--- config.mk ---
export PLATFORM = asap7
export DESIGN_NAME = fetch_unit
export DESIGN_NICKNAME = d
export VERILOG_FILES = /design/src/rtl/fetch_unit.sv
export SDC_FILE = /design/constraint.sdc
export NUM_CORES = 1
export LEC_CHECK = 0
export BUFFER_PORTS_ARGS = -buffer_cell BUFx2_ASAP7_75t_R
export CAP_MARGIN = 20
export CORE_UTILIZATION = 63
export CORNER = TC
export CTS_BUF_LIST = BUFx8_ASAP7_75t_R
export DETAILED_ROUTE_END_ITERATION = 10
export PLACE_DENSITY = 0.95
export SKIP_LAST_GASP = 1
export SLEW_MARGIN = 20
export SYNTH_ARGS = -nofsm -noshare
export SYNTH_HDL_FRONTEND = slang
export SYNTH_SLANG_ARGS = --single-unit
--- constraint.sdc ---
# times in ps, capacitances in fF
create_clock -name clk -period 640 [get_ports clk]
set_input_delay 96 -clock clk [delete_from_list [all_inputs] [get_ports clk]]
set_output_delay 96 -clock clk [all_outputs]
set_load 10 [all_outputs]
--- src/rtl/fetch_unit.sv ---
// Instruction fetch: PC register, single-outstanding imem request, small prediction-carrying
// FIFO to decode, and a DRAIN state that retires an in-flight request after a redirect.
module fetch_unit #(
    parameter logic [31:0] RESET_PC = 32'h0000_0000,
    parameter int unsigned QDEPTH   = 2
) (
    input  logic        clk,
    input  logic        rst,
    output logic [31:0] pred_pc,
    input  logic        pred_taken,
    input  logic [31:0] pred_target,
    output logic        imem_req,
    output logic [31:0] imem_addr,
    input  logic        imem_ready,
    input  logic [31:0] imem_rdata,
    input  logic        flush,
    input  logic [31:0] flush_pc,
    output logic        if_valid,
    input  logic        if_ready,
    output logic [31:0] if_instr,
    output logic [31:0] if_pc,
    output logic        if_predict,
    output logic [31:0] if_pred_target
);

    localparam int unsigned PtrW = (QDEPTH > 1) ? $clog2(QDEPTH) : 1;
    localparam int unsigned CntW = PtrW + 1;
    localparam logic [31:0] AlignMask = 32'hFFFF_FFFC;

    typedef enum logic [0:0] {StFetch, StDrain} state_e;

    state_e          state_q, state_d;
    logic [31:0]     pc_q, pc_d;
    logic [31:0]     redir_q, redir_d;
    logic [CntW-1:0] count_q, count_d;
    logic [PtrW-1:0] wptr_q, wptr_d;
    logic [PtrW-1:0] rptr_q, rptr_d;

    logic [31:0] q_pc     [QDEPTH];
    logic [31:0] q_instr  [QDEPTH];
    logic        q_pred   [QDEPTH];
    logic [31:0] q_target [QDEPTH];

    logic accept, push, pop;

    // Request depends only on registered state; rst gating keeps it low while in reset.
    assign imem_req  = !rst && ((state_q == StDrain) || (count_q < CntW'(QDEPTH)));
    assign imem_addr = pc_q & AlignMask;
    assign pred_pc   = pc_q & AlignMask;
    assign accept    = imem_req && imem_ready;

    assign if_valid       = !rst && (count_q != '0);
    assign if_pc          = if_valid ? q_pc[rptr_q]     : '0;
    assign if_instr       = if_valid ? q_instr[rptr_q]  : '0;
    assign if_predict     = if_valid ? q_pred[rptr_q]   : 1'b0;
    assign if_pred_target = if_valid ? q_target[rptr_q] : '0;
    assign pop            = if_valid && if_ready;

    always_comb begin
        state_d = state_q;
        pc_d    = pc_q;
        redir_d = redir_q;
        count_d = count_q;
        wptr_d  = wptr_q;
        rptr_d  = rptr_q;
        push    = 1'b0;
        unique case (state_q)
            StFetch: begin
                if (flush) begin
                    count_d = '0;
                    wptr_d  = '0;
                    rptr_d  = '0;
                    // An unfinished request must complete before the redirect takes effect.
                    if (imem_req && !imem_ready) begin
                        redir_d = flush_pc & AlignMask;
                        state_d = StDrain;
                    end else begin
                        pc_d = flush_pc & AlignMask;
                    end
                end else begin
                    push = accept;
                    if (accept) begin
                        pc_d = pred_taken ? (pred_target & AlignMask) : pc_q + 32'd4;
                    end
                    if (push) wptr_d = wptr_q + 1'b1;
                    if (pop)  rptr_d = rptr_q + 1'b1;
                    count_d = count_q + CntW'(push) - CntW'(pop);
                end
            end
            StDrain: begin
                if (flush) redir_d = flush_pc & AlignMask;
                if (imem_ready) begin
                    state_d = StFetch;
                    pc_d    = flush ? (flush_pc & AlignMask) : redir_q;
                end
            end
            default: state_d = StFetch;
        endcase
    end

    always_ff @(posedge clk) begin
        if (rst) begin
            state_q <= StFetch;
            pc_q    <= RESET_PC & AlignMask;
            redir_q <= RESET_PC & AlignMask;
            count_q <= '0;
            wptr_q  <= '0;
            rptr_q  <= '0;
        end else begin
            state_q <= state_d;
            pc_q    <= pc_d;
            redir_q <= redir_d;
            count_q <= count_d;
            wptr_q  <= wptr_d;
            rptr_q  <= rptr_d;
        end
    end

    // Storage needs no reset: every read is gated by if_valid.
    always_ff @(posedge clk) begin
        if (push) begin
            q_pc[wptr_q]     <= pc_q & AlignMask;
            q_instr[wptr_q]  <= imem_rdata;
            q_pred[wptr_q]   <= pred_taken;
            q_target[wptr_q] <= pred_target;
        end
    end

endmodule
# Word level (Yosys, flattened, before mapping)
# Memories as Yosys holds them, arrays and structs flattened. A register that Yosys moved wholly into a read port is not among the register bits.
# Cells that the tools add are included.
# totals
regBits,69
mem_bits_rw,190
output_inout_bits,163
word_cells,72
memories,4
# op_classes
add_sub_neg,5
order_cmp,1
eq_ne,5
mux,35
bitwise,1
n_reduce_logical,15
# mem_list
memory,depth,width,rd,rd_ports_with_merged_regs,write_ports,line,source
q_instr,2,32,1,1,1,40,logic [31:0] q_instr [QDEPTH];
q_target,2,32,1,1,1,42,logic [31:0] q_target [QDEPTH];
q_pc,2,30,1,1,1,39,logic [31:0] q_pc [QDEPTH];
q_pred,2,1,1,1,1,41,logic q_pred [QDEPTH];
# ops
op,count
$mux W32,11
$pmux W32 S2,2
$add A32 B3 Y32 const B,1
$mux W1,20
$ne A2 B2 Y1 const B,3
$ne A3 B3 Y1 const B,2
$reduce_and A2 Y1,3
$reduce_bool A2 Y1,3
$logic_and A1 B1 Y1,5
$reduce_and A3 Y1,1
$add A1 B1 Y1 const B,2
$add A2 B1 Y2,1
$logic_not A1 Y1,2
$lt A2 B2 Y1 const B,1
$mux W2,1
$pmux W1 S2,1
$sub A2 B1 Y2,1
$logic_or A1 B1 Y1,1
$not A1 Y1,1

# Longest topological paths before layout
# Gate-level depths: netlist of the first run.
# depth
depth_word,8
mapped_depth,9
depth_no_buf,6

# Worst setup path after synthesis of the first run
# OpenSTA, ideal clock, no wires.
# synth_path
kind,input-to-output
startpoint,in rst
endpoint,out if_pred_target[10]
t_arrival_ps,270.4
required_time_ps,544.0
path_slack_ps,273.6
cell_stages,6
n_path_buf,3
path_cell_list,INVx1 -> OA21x2 -> BUFx2 -> BUFx2 -> BUFx2 -> OA211x2
# synth_via
elab_chain_cells,3
# synth_rtl
element,line,source
"start, declared",8,"input logic rst,"
$logic_not A1 Y1,52,assign if_valid = !rst && (count_q != '0);
$logic_and A1 B1 Y1,52,
$mux W32,56,assign if_pred_target = if_valid ? q_target[rptr_q] : '0;
"end, declared",23,output logic [31:0] if_pred_target
# Every way passes these cells.

==> results of run 1 <==
-- cell type report --
| cell class | count | area share, % |
|---|---|---|
| tie | 6 | 0.128 |
| multi-input combinational | 926 | 44.4 |
| clock inverter | 16 | 0.343 |
| sequential | 256 | 36.5 |
| clock buffer | 37 | 3.17 |
| timing repair buffer | 278 | 10.2 |
| inverter | 158 | 3.38 |
| tap | 124 | 1.77 |
-- critical path, delay by kind of cell (launching register included) --
kind | cells | cell delay, ps
buffers and inverters | 2 | 97
AO/OA/AOI/OAI | 1 | 71
flip-flops | 1 | 120
-- worst max path at each step --
stage,slack [ps],depth (start not counted),start,end
finish,109,3,flip-flop,if_pc[19]
CTS,132,5,count_q[1]$_SDFFE_PP0N_,if_pred_target[29]
floorplan,274,6,rst,if_pred_target[10]
global route,110,3,flip-flop,if_pc[12]
detailed placement,166,6,rst,if_pred_target[29]
global placement,164,9,rst,pc_q[23]$_SDFFE_PP0P_
-- state kept, by name, summed over array words and instances, names as in the netlist, named ones only --
register and flops:
redir_q 30, q_target 64, state_q 1, q_pc 60, rptr_q 1, count_q 2
q_pred 2, pc_q 30, q_instr 64, wptr_q 1
-- power groups by stage --
| stage | registers [mW] | clock network [mW] | logic, mW |
|---|---|---|---|
| 6_report | 0.672 | 0.363 | 0.338 |
| 5_1_grt | 0.676 | 0.378 | 0.351 |
| 4_1_cts | 0.672 | 0.362 | 0.336 |
| 3_5_place_dp | 0.686 | 0 | 0.334 |
| 3_3_place_gp | 0.684 | 0 | 0.328 |
| 2_1_floorplan | 0.678 | 0 | 0.292 |
-- cell usage after synthesis (2+ instances only) --
cell	number
AOI21x1	4
OR5x1	7
OAI21x1	15
OR2x2	9
XNOR2x2	13
BUFx2	155
AND2x2	78
OR3x1	45
OA221x2	2
DFFHQNx1	256
AND3x1	19
AOI211x1	3
OR4x1	21
NOR2x1	76
NAND2x1	201
INVx1	158
AO221x1	9
OA21x2	111
AO21x1	149
AO22x1	2
AND4x1	5
OA211x2	152
-- per-layer routing --
layer  vias up  global-route usage, %
M7           -                      0
M6           0                      0
M5           0                   4.00
M4         213                   5.33
M3        1161                   26.0
M2        7248                   29.8
M1        5278                      -
-- metrics by stage --
| step | std cells | instance area, µm² | hold WS (ps) | util [%] | total power [mW] |
|---|---|---|---|---|---|
| floorplan | 1502 | 184 | 59.6 | - | 0.970 |
| CTS | 1801 | 204 | 31.7 | 71.8 | 1.37 |
| global placement | 1747 | 197 | 62.2 | 69.2 | 1.01 |
| finish | 1801 | 204 | 34.2 | 71.8 | 1.37 |
| global route | 1801 | 204 | 30.5 | 71.8 | 1.41 |
| detailed placement | 1748 | 197 | 61.9 | 69.2 | 1.02 |
-- cells by family after synthesis --
family	count (synthesis)
simple gates	462
xor+xnor	14
buf+inv	314
compound gates	450
flops	256
other cells	1
==> metrics.txt, run 1 <==
status finished clean; setup violators final 0; pre-CTS setup slack 166 ps; CTS Buf Count 30; compound-cell area share of the yosys netlist 25.8%; Req. time, crit path 544 ps; number of global-route vias before repair 12,600; final-report hold violation count 0; reg-to-reg setup timing slack 159 ps; gr usage total 13.3%; Worst Hold Class primary input to flip-flop; Port Buf Inserts 256; FF+latch count, synth 256; Syn Area/Cell 0.123 µm²; Cell Pwr Density 6720 nW/µm²; commonest non-fill, non-tap cell in the layout BUFx2; Worst-Skew Late Latency 84 ps; First-pass DRT Iterations 4; maximum clock path buffer count 3; Clock Skew 6.19 ps; Tmin final 531 ps; final worst slack 109 ps; DR vias/cell 7.72; synthesized-area fraction occupied by adder cells 0%; Die Height 19.1 µm; Post-synth ARST share 0%; Area contributors post-synth DFFHQNx1 (41%), OA211x2 (9.6%), NAND2x1 (9.6%); P&R area growth vs syn 11.2%; simple-gate share of the synthesized area 22.4%; register area 74.7 µm²; CP Capture Type primary output; Switch Pwr 0.405 mW; Worst path max stage delay 120 ps; M3 WL post-DR 1920 µm; sw frac 29.5%; Max Used Layer M5; Vias 13,900; WHS Endpoint q_target[0][0]$_DFFE_PP_; Tcrit/Tclk final 83.0%; hold_buf cts 0; Slew headroom 36.1%; routed wire length 4150 µm; Post-CTS Setup Inserts 0; post-DP HPWL 2910 µm; RSZ-0062 raised after global routing no; H-tree Lvls 1; hold_sp pred_target[0]; die area 364 µm²; total grt overflow 0; setup_tns 0 ps; arrival time at the worst endpoint 435 ps; starting density of the core 64.5%; synthesized area 184 µm²; xor-xnor portion of the synthesized cell area 1.23%; diode count 0; Nets 1,758; layout cell share with drive strength beyond 1 40.7%; Post-Synthesis Cells 1,497; synth unique cells 29; CORE AREA 285 µm²; Multi-input gate area 90.7 µm²; Filler cells 1,327; slowest stage cell, crit path DFFHQNx3; global-route wire length before repair 6310 µm; Critical R2R Capture q_target[0][2]$_DFFE_PP_; leak pwr 187 nW; P_int 0.967 mW; top cell type's share of synthesized area 40.6%; combinational power share 24.6%; sequential share of the synthesized area 40.6%; Top FF cell, synth DFFHQNx1; I/O Pins 265; part of the power in registers 49.0%; hold depth 2; Fmax 1880 MHz; clk slew on worst S/H paths 16 ps; clock power share 26.4%; M2 WL 1380 µm; TritonCTS clock tree done; largest net degree at the start of global routing 86; cell taking the most area after synthesis DFFHQNx1; r2r worst-path depth 6; critical path class flip-flop to primary output; most frequent cells in the layout BUFx2 (256), DFFHQNx1 (255), NAND2x1 (201), INVx1 (174), OA211x2 (152); M4 WL post-DR 649 µm; Antenna Nets Post-Route 0; critical path launch point type flip-flop; Die Wd 19.1 µm; clk root buf BUFx8; post-cts sizing count 0; GP Congestion 0.586; number of max-cap violations 0; Worst R2R Start state_q$_SDFF_PP0_; Sink Count 256; Synth Warn # 1; CP Cell Sequence BUFx6f > OA211x2 > BUFx2; Slew Limit Fails 0; maximum vdd drop 2830 µV; Initial DRC Count 408; largest family of logic cells by synthesized area compound AO/OA/AOI/OAI gates; drt wl/cell 2.31 µm; Worst Max-Slew Pin Slew 205 ps; DRC 0; worst-path fanout max 84; Rows 62
Power figures use the tool's default switching activity.
==> inputs of run 2 (changes only) <==
--- a/config.mk
+++ b/config.mk
@@ -7,11 +7,11 @@
 export LEC_CHECK = 0
 export BUFFER_PORTS_ARGS = -buffer_cell BUFx2_ASAP7_75t_R
 export CAP_MARGIN = 20
-export CORE_UTILIZATION = 63
+export CORE_UTILIZATION = 58
 export CORNER = TC
 export CTS_BUF_LIST = BUFx8_ASAP7_75t_R
 export DETAILED_ROUTE_END_ITERATION = 10
-export PLACE_DENSITY = 0.95
+export PLACE_DENSITY = 0.9
 export SKIP_LAST_GASP = 1
 export SLEW_MARGIN = 20
 export SYNTH_ARGS = -nofsm -noshare
==> constraint.sdc (replaced) <==
# times in ps, capacitances in fF
create_clock -name clk -period 520 [get_ports clk]
set_input_delay 78 -clock clk [delete_from_list [all_inputs] [get_ports clk]]
set_output_delay 78 -clock clk [all_outputs]
set_load 10 [all_outputs]
==> run 2 against run 1 <==
Compared with the run above: cell count rose by 0.44%; setup slack got worse by 56 ps; critical path depth rose by 2; sequential cell count did not move; via count barely moved; clock-buffer cell count rose by 1; power rose by 24%; sequential share of layout area fell by 0.16 points; final area rose by 0.43%; wire length rose by 1.1%; combinational power rose by 23%; core utilization fell by 5.9 points; critical path type unchanged; critical endpoint is now if_pred_target[21].
==> metrics.txt, run 2 (same netlist as run 1, synthesis figures left out) <==
Tot Pwr 1.71 mW; drt wl/cell 2.32 µm; CORE AREA 312 µm²; diode count 0; Nets 1,758; Worst-Skew Late Latency 87 ps; maximum vdd drop 2510 µV; post-cts sizing count 0; Worst Hold Class primary input to flip-flop; commonest non-fill, non-tap cell in the layout BUFx2; Sink Count 256; final worst slack 52.6 ps; setup violators final 0; most frequent cells in the layout BUFx2 (256), DFFHQNx1 (255), NAND2x1 (201), INVx1 (168), OA211x2 (152); clk slew on worst S/H paths 17 ps; Die Height 19.8 µm; total grt overflow 0; Cell Pwr Density 8330 nW/µm²; Worst path max stage delay 69 ps; First-pass DRT Iterations 4; arrival time at the worst endpoint 389 ps; pre-CTS setup slack 74.3 ps; gr usage total 12.5%; slowest stage cell, crit path DFFHQNx1; CP Cell Sequence INVx1 > OA21x2 > BUFx10 > OA211x2 > BUFx2; DRC 0; hold_buf cts 0; Slew Limit Fails 0; DR vias/cell 7.69; Tmin final 467 ps; largest net degree at the start of global routing 97; CTS Buf Count 30; post-DP HPWL 2940 µm; Rows 65; Post-CTS Setup Inserts 0; I/O Pins 265; TritonCTS clock tree done; routed wire length 4200 µm; worst-path fanout max 62; Req. time, crit path 442 ps; reg-to-reg setup timing slack 92 ps; Clock Skew 7.26 ps; RSZ-0062 raised after global routing no; die area 392 µm²; status finished clean; Final Core Density 65.8%; Tcrit/Tclk final 89.9%; GP Congestion 0.584; setup_tns 0 ps; critical path class flip-flop to primary output; final hold slack 13.8 ps; clk root buf BUFx8; Largest regs q_instr (64), q_target (64), q_pc (60); P&R area growth vs syn 11.7%; leak pwr 189 nW; global-route wire length before repair 6370 µm; Fmax 2140 MHz; starting density of the core 58.9%; layout cell share with drive strength beyond 1 41.1%; Port Buf Inserts 256; Antenna Nets Post-Route 0; final-report hold violation count 0; CP Capture Type primary output; Vias 13,900; critical path launch point type flip-flop; Initial DRC Count 439; Slew headroom 24.5%; number of max-cap violations 0; number of global-route vias before repair 12,500; buffer and inverter count on the worst path 3; maximum clock path buffer count 3; CP delay by family, top buffers and inverters; Die Wd 19.8 µm; H-tree Lvls 1; Worst Max-Slew Pin Slew 242 ps
run 2: cell types whose count changed in the layout (fill, tap and decap cells not counted):
cell,before,now
INVx1,174,168
INVx2,0,3
BUFx10,0,2
BUFx3,16,14
INVx3,0,2
BUFx8,37,38
INVx4,0,1
INVx8,0,1
run 2: cell type report:
class	count	area [µm²]
tap	130	3.79
tie	6	0.262
clock inverter	17	0.991
fill	1568	107
clock buffer	38	6.65
inverter	158	6.91
sequential	256	74.7
timing repair buffer	278	21.2
multi-input combinational	926	90.7
run 2: worst register-to-register path: stages, from the launching register on:
cell	delay, ps
DFFHQNx1	89
INVx1	63
OA211x2	58
AND3x1	36
BUFx6f	46
NOR2x1	100
AO21x1	29
run 2: where the power goes:
group	switching (mW)	internal, mW
combinational	0.225	0.191
clock	0.212	0.255
sequential	0.0719	0.754
total	0.508	1.20
run 2: worst paths after layout:
kind | end | cells past startpoint | startpoint
min | q_instr[0][12]$_DFFE_PP_ | 2 | imem_rdata[12]
max | if_pred_target[21] | 5 | count_q[1]$_SDFFE_PP0N_
max reg2reg | q_instr[0][28]$_DFFE_PP_ | 6 | state_q$_SDFF_PP0_
min reg2reg | count_q[0]$_SDFFE_PP0N_ | 1 | count_q[0]$_SDFFE_PP0N_
run 2: through the flow:
step,cell area [µm²],cells
2_1_floorplan,184,1502
3_3_place_gp,198,1754
3_5_place_dp,198,1754
4_1_cts,205,1809
5_1_grt,205,1809
6_report,205,1809
run 2: routing by layer:
layer | global-route usage [%] | wire, µm | vias to the layer above | share of wire (%)
M7 | 0 | 0 | - | 0
M6 | 0 | 0 | 0 | 0
M5 | 3.30 | 192 | 0 | 4.6
M4 | 4.21 | 615 | 198 | 15
M3 | 24.8 | 1980 | 1138 | 47
M2 | 28.8 | 1410 | 7296 | 34
M1 | - | - | 5279 | -
==> inputs of run 3 (changes only) <==
--- a/config.mk
+++ b/config.mk
@@ -5,9 +5,10 @@
 export SDC_FILE = /design/constraint.sdc
 export NUM_CORES = 1
 export LEC_CHECK = 0
+export ABC_AREA = 1
 export BUFFER_PORTS_ARGS = -buffer_cell BUFx2_ASAP7_75t_R
 export CAP_MARGIN = 20
-export CORE_UTILIZATION = 58
+export CORE_UTILIZATION = 59
 export CORNER = TC
 export CTS_BUF_LIST = BUFx8_ASAP7_75t_R
 export DETAILED_ROUTE_END_ITERATION = 10
==> run 3 against run 2 <==
Compared with the run above: largest power group unchanged; clock-buffer cell count shrank 4; critical path type unchanged; via count is 0.13% lower; wire length shrank 1.2%; non-clock buffer count shrank 3; first-iteration DRC count fell by 50%; cell count grew 11%; final area is 7.2% higher; critical path depth is the same; sequential share of layout area down 2.4 points.
==> metrics.txt, run 3 <==
Slew Limit Fails 0; CP delay by family, top buffers and inverters; number of max-cap violations 0; Worst Hold Class primary input to flip-flop; TritonCTS clock tree done; Fmax 2160 MHz; status finished clean; Worst path max stage delay 70 ps; sequential share of the synthesized area 37.3%; post-DP HPWL 2990 µm; most frequent cells in the layout NOR2x1 (456), BUFx2 (256), DFFHQNx1 (255), AO21x1 (235), INVx1 (211); leak pwr 181 nW; commonest non-fill, non-tap cell in the layout NOR2x1; Slew headroom 25.7%; starting density of the core 60.3%; Sink Count 256; setup violators final 0; Area contributors post-synth DFFHQNx1 (37%), NOR2x1 (20%), AO21x1 (10%); CP Cell Sequence BUFx10 > NOR2x1 > OAI21x1 > INVx1 > BUFx2; diode count 0; synth unique cells 27; Port Buf Inserts 256; sw frac 31.5%; critical path launch point type flip-flop; Nets 1,945; hold_buf cts 0; combinational power share 25.5%; Worst Max-Slew Pin Slew 238 ps; routed wire length 4150 µm; clock power share 24.7%; DP Area 213 µm²; drt wl/cell 2.07 µm; Clock Skew 6.36 ps; final instance area 220 µm²; pre-CTS setup slack 135 ps; most common library cells after synthesis NOR2x1 (456), DFFHQNx1 (256), AO21x1 (235); part of the power in registers 49.8%; worst-path fanout max 95; Post-Synthesis Cells 1,677; CTS Buf Count 31; final-report hold violation count 0; Post-CTS Setup Inserts 0; Initial DRC Count 221; Vias 13,900; final worst slack 56.1 ps; most frequent cell after synthesis NOR2x1; Req. time, crit path 442 ps; CP Capture Type primary output; arrival time at the worst endpoint 386 ps; M4 WL post-DR 562 µm; clk root buf BUFx8; I/O Pins 265; layout cell share with drive strength beyond 1 22.3%; P_int 1.22 mW; H-tree Lvls 1; Final Core Density 66.2%; post-cts sizing count 0; Top FF cell, synth DFFHQNx1; GP Congestion 0.588; Switch Pwr 0.561 mW; buffer and inverter count on the worst path 3; Die Height 20.4 µm; CORE AREA 332 µm²; Tmin final 464 ps; Antenna Nets Post-Route 0; synthesized area 200 µm²; cell taking the most area after synthesis DFFHQNx1; Filler cells 1,729; DR vias/cell 6.95; die area 417 µm²; gr usage total 11.9%; FF+latch count, synth 256; maximum vdd drop 2790 µV; M2 WL 1480 µm; P&R area growth vs syn 9.92%; Rows 67; largest net degree at the start of global routing 96; Post-synth ARST share 0%; DRC 0; clk slew on worst S/H paths 16 ps; Die Wd 20.4 µm; slowest stage cell, crit path DFFHQNx3; RSZ-0062 raised after global routing no; Worst-Skew Late Latency 85 ps; maximum clock path buffer count 3; Largest regs q_instr (64), q_target (64), q_pc (60); Tcrit/Tclk final 89.2%; top cell type's share of synthesized area 37.3%; First-pass DRT Iterations 4; Syn Area/Cell 0.119 µm²; setup_tns 0 ps; M3 WL post-DR 1900 µm; Synth Warn # 1; total grt overflow 0; global-route wire length before repair 6450 µm; critical path class flip-flop to primary output; Max Used Layer M5; Cell Pwr Density 8080 nW/µm²; number of global-route vias before repair 12,900
## run 3: final cells by class
type	instances	area [µm²]	area share, %
Clock inverter	22	1.14	0.517
Tie cell	6	0.262	0.119
Inverter	199	8.79	4.00
Timing Repair Buffer	275	21.2	9.64
Sequential cell	256	74.7	33.9
Clock buffer	34	5.95	2.70
Tap cell	134	3.91	1.78
Multi-Input combinational cell	1074	104	47.3
## run 3: cells by family after synthesis
group	after synthesis	synth area share [%]
and+or+nand+nor	537	23.8
DFF	256	37.3
AOI/OAI and AO/OA	519	26.8
xor gates and xnor gates	18	1.44
buffers and inverters	346	10.7
other	1	0.0219
## run 3: power by group through the flow
stage / clock network (mW) / logic, mW / registers [mW]
2_1_floorplan: 0 / 0.402 / 0.894
3_3_place_gp: 0 / 0.445 / 0.900
3_5_place_dp: 0 / 0.450 / 0.903
4_1_cts: 0.442 / 0.453 / 0.886
5_1_grt: 0.462 / 0.473 / 0.893
6_report: 0.439 / 0.453 / 0.886
## run 3: final timing paths
| check | startpoint | to | slack [ps] | cells after the start |
|---|---|---|---|---|
| hold / removal | imem_rdata[2] | q_instr[1][2]$_DFFE_PP_ | 16 | 2 |
| setup / recovery | flip-flop | if_pc[17] | 56 | 5 |
| hold reg to reg | redir_q[25]$_SDFFE_PP0P_ | redir_q[25]$_SDFFE_PP0P_ | 67 | 2 |
| setup reg to reg | state_q$_SDFF_PP0_ | q_instr[1][17]$_DFFE_PP_ | 135 | 8 |
## run 3: per-layer routing
metal / vias to the layer above / global-route usage (%)
M1: 5595 / -
M2: 7198 / 28.2
M3: 903 / 22.9
M4: 197 / 3.61
M5: 0 / 3.30
M6: 0 / 0
M7: - / 0
## run 3: worst register-to-register path: cells and delay by family, from the launching register on
kind | cells | stage delay, ps
buffers and inverters | 3 | 99
and+or+nand+nor | 4 | 170
DFF | 1 | 82
AOI/OAI and AO/OA | 1 | 28
## run 3: stage by stage
stage / power (mW) / cells / hold slack [ps]
6_report: 1.78 / 2000 / 15.5
5_1_grt: 1.83 / 2000 / 11.9
4_1_cts: 1.78 / 2000 / 13.6
3_5_place_dp: 1.35 / 1944 / 66.6
3_3_place_gp: 1.35 / 1944 / 66.2
2_1_floorplan: 1.30 / 1682 / 64.4
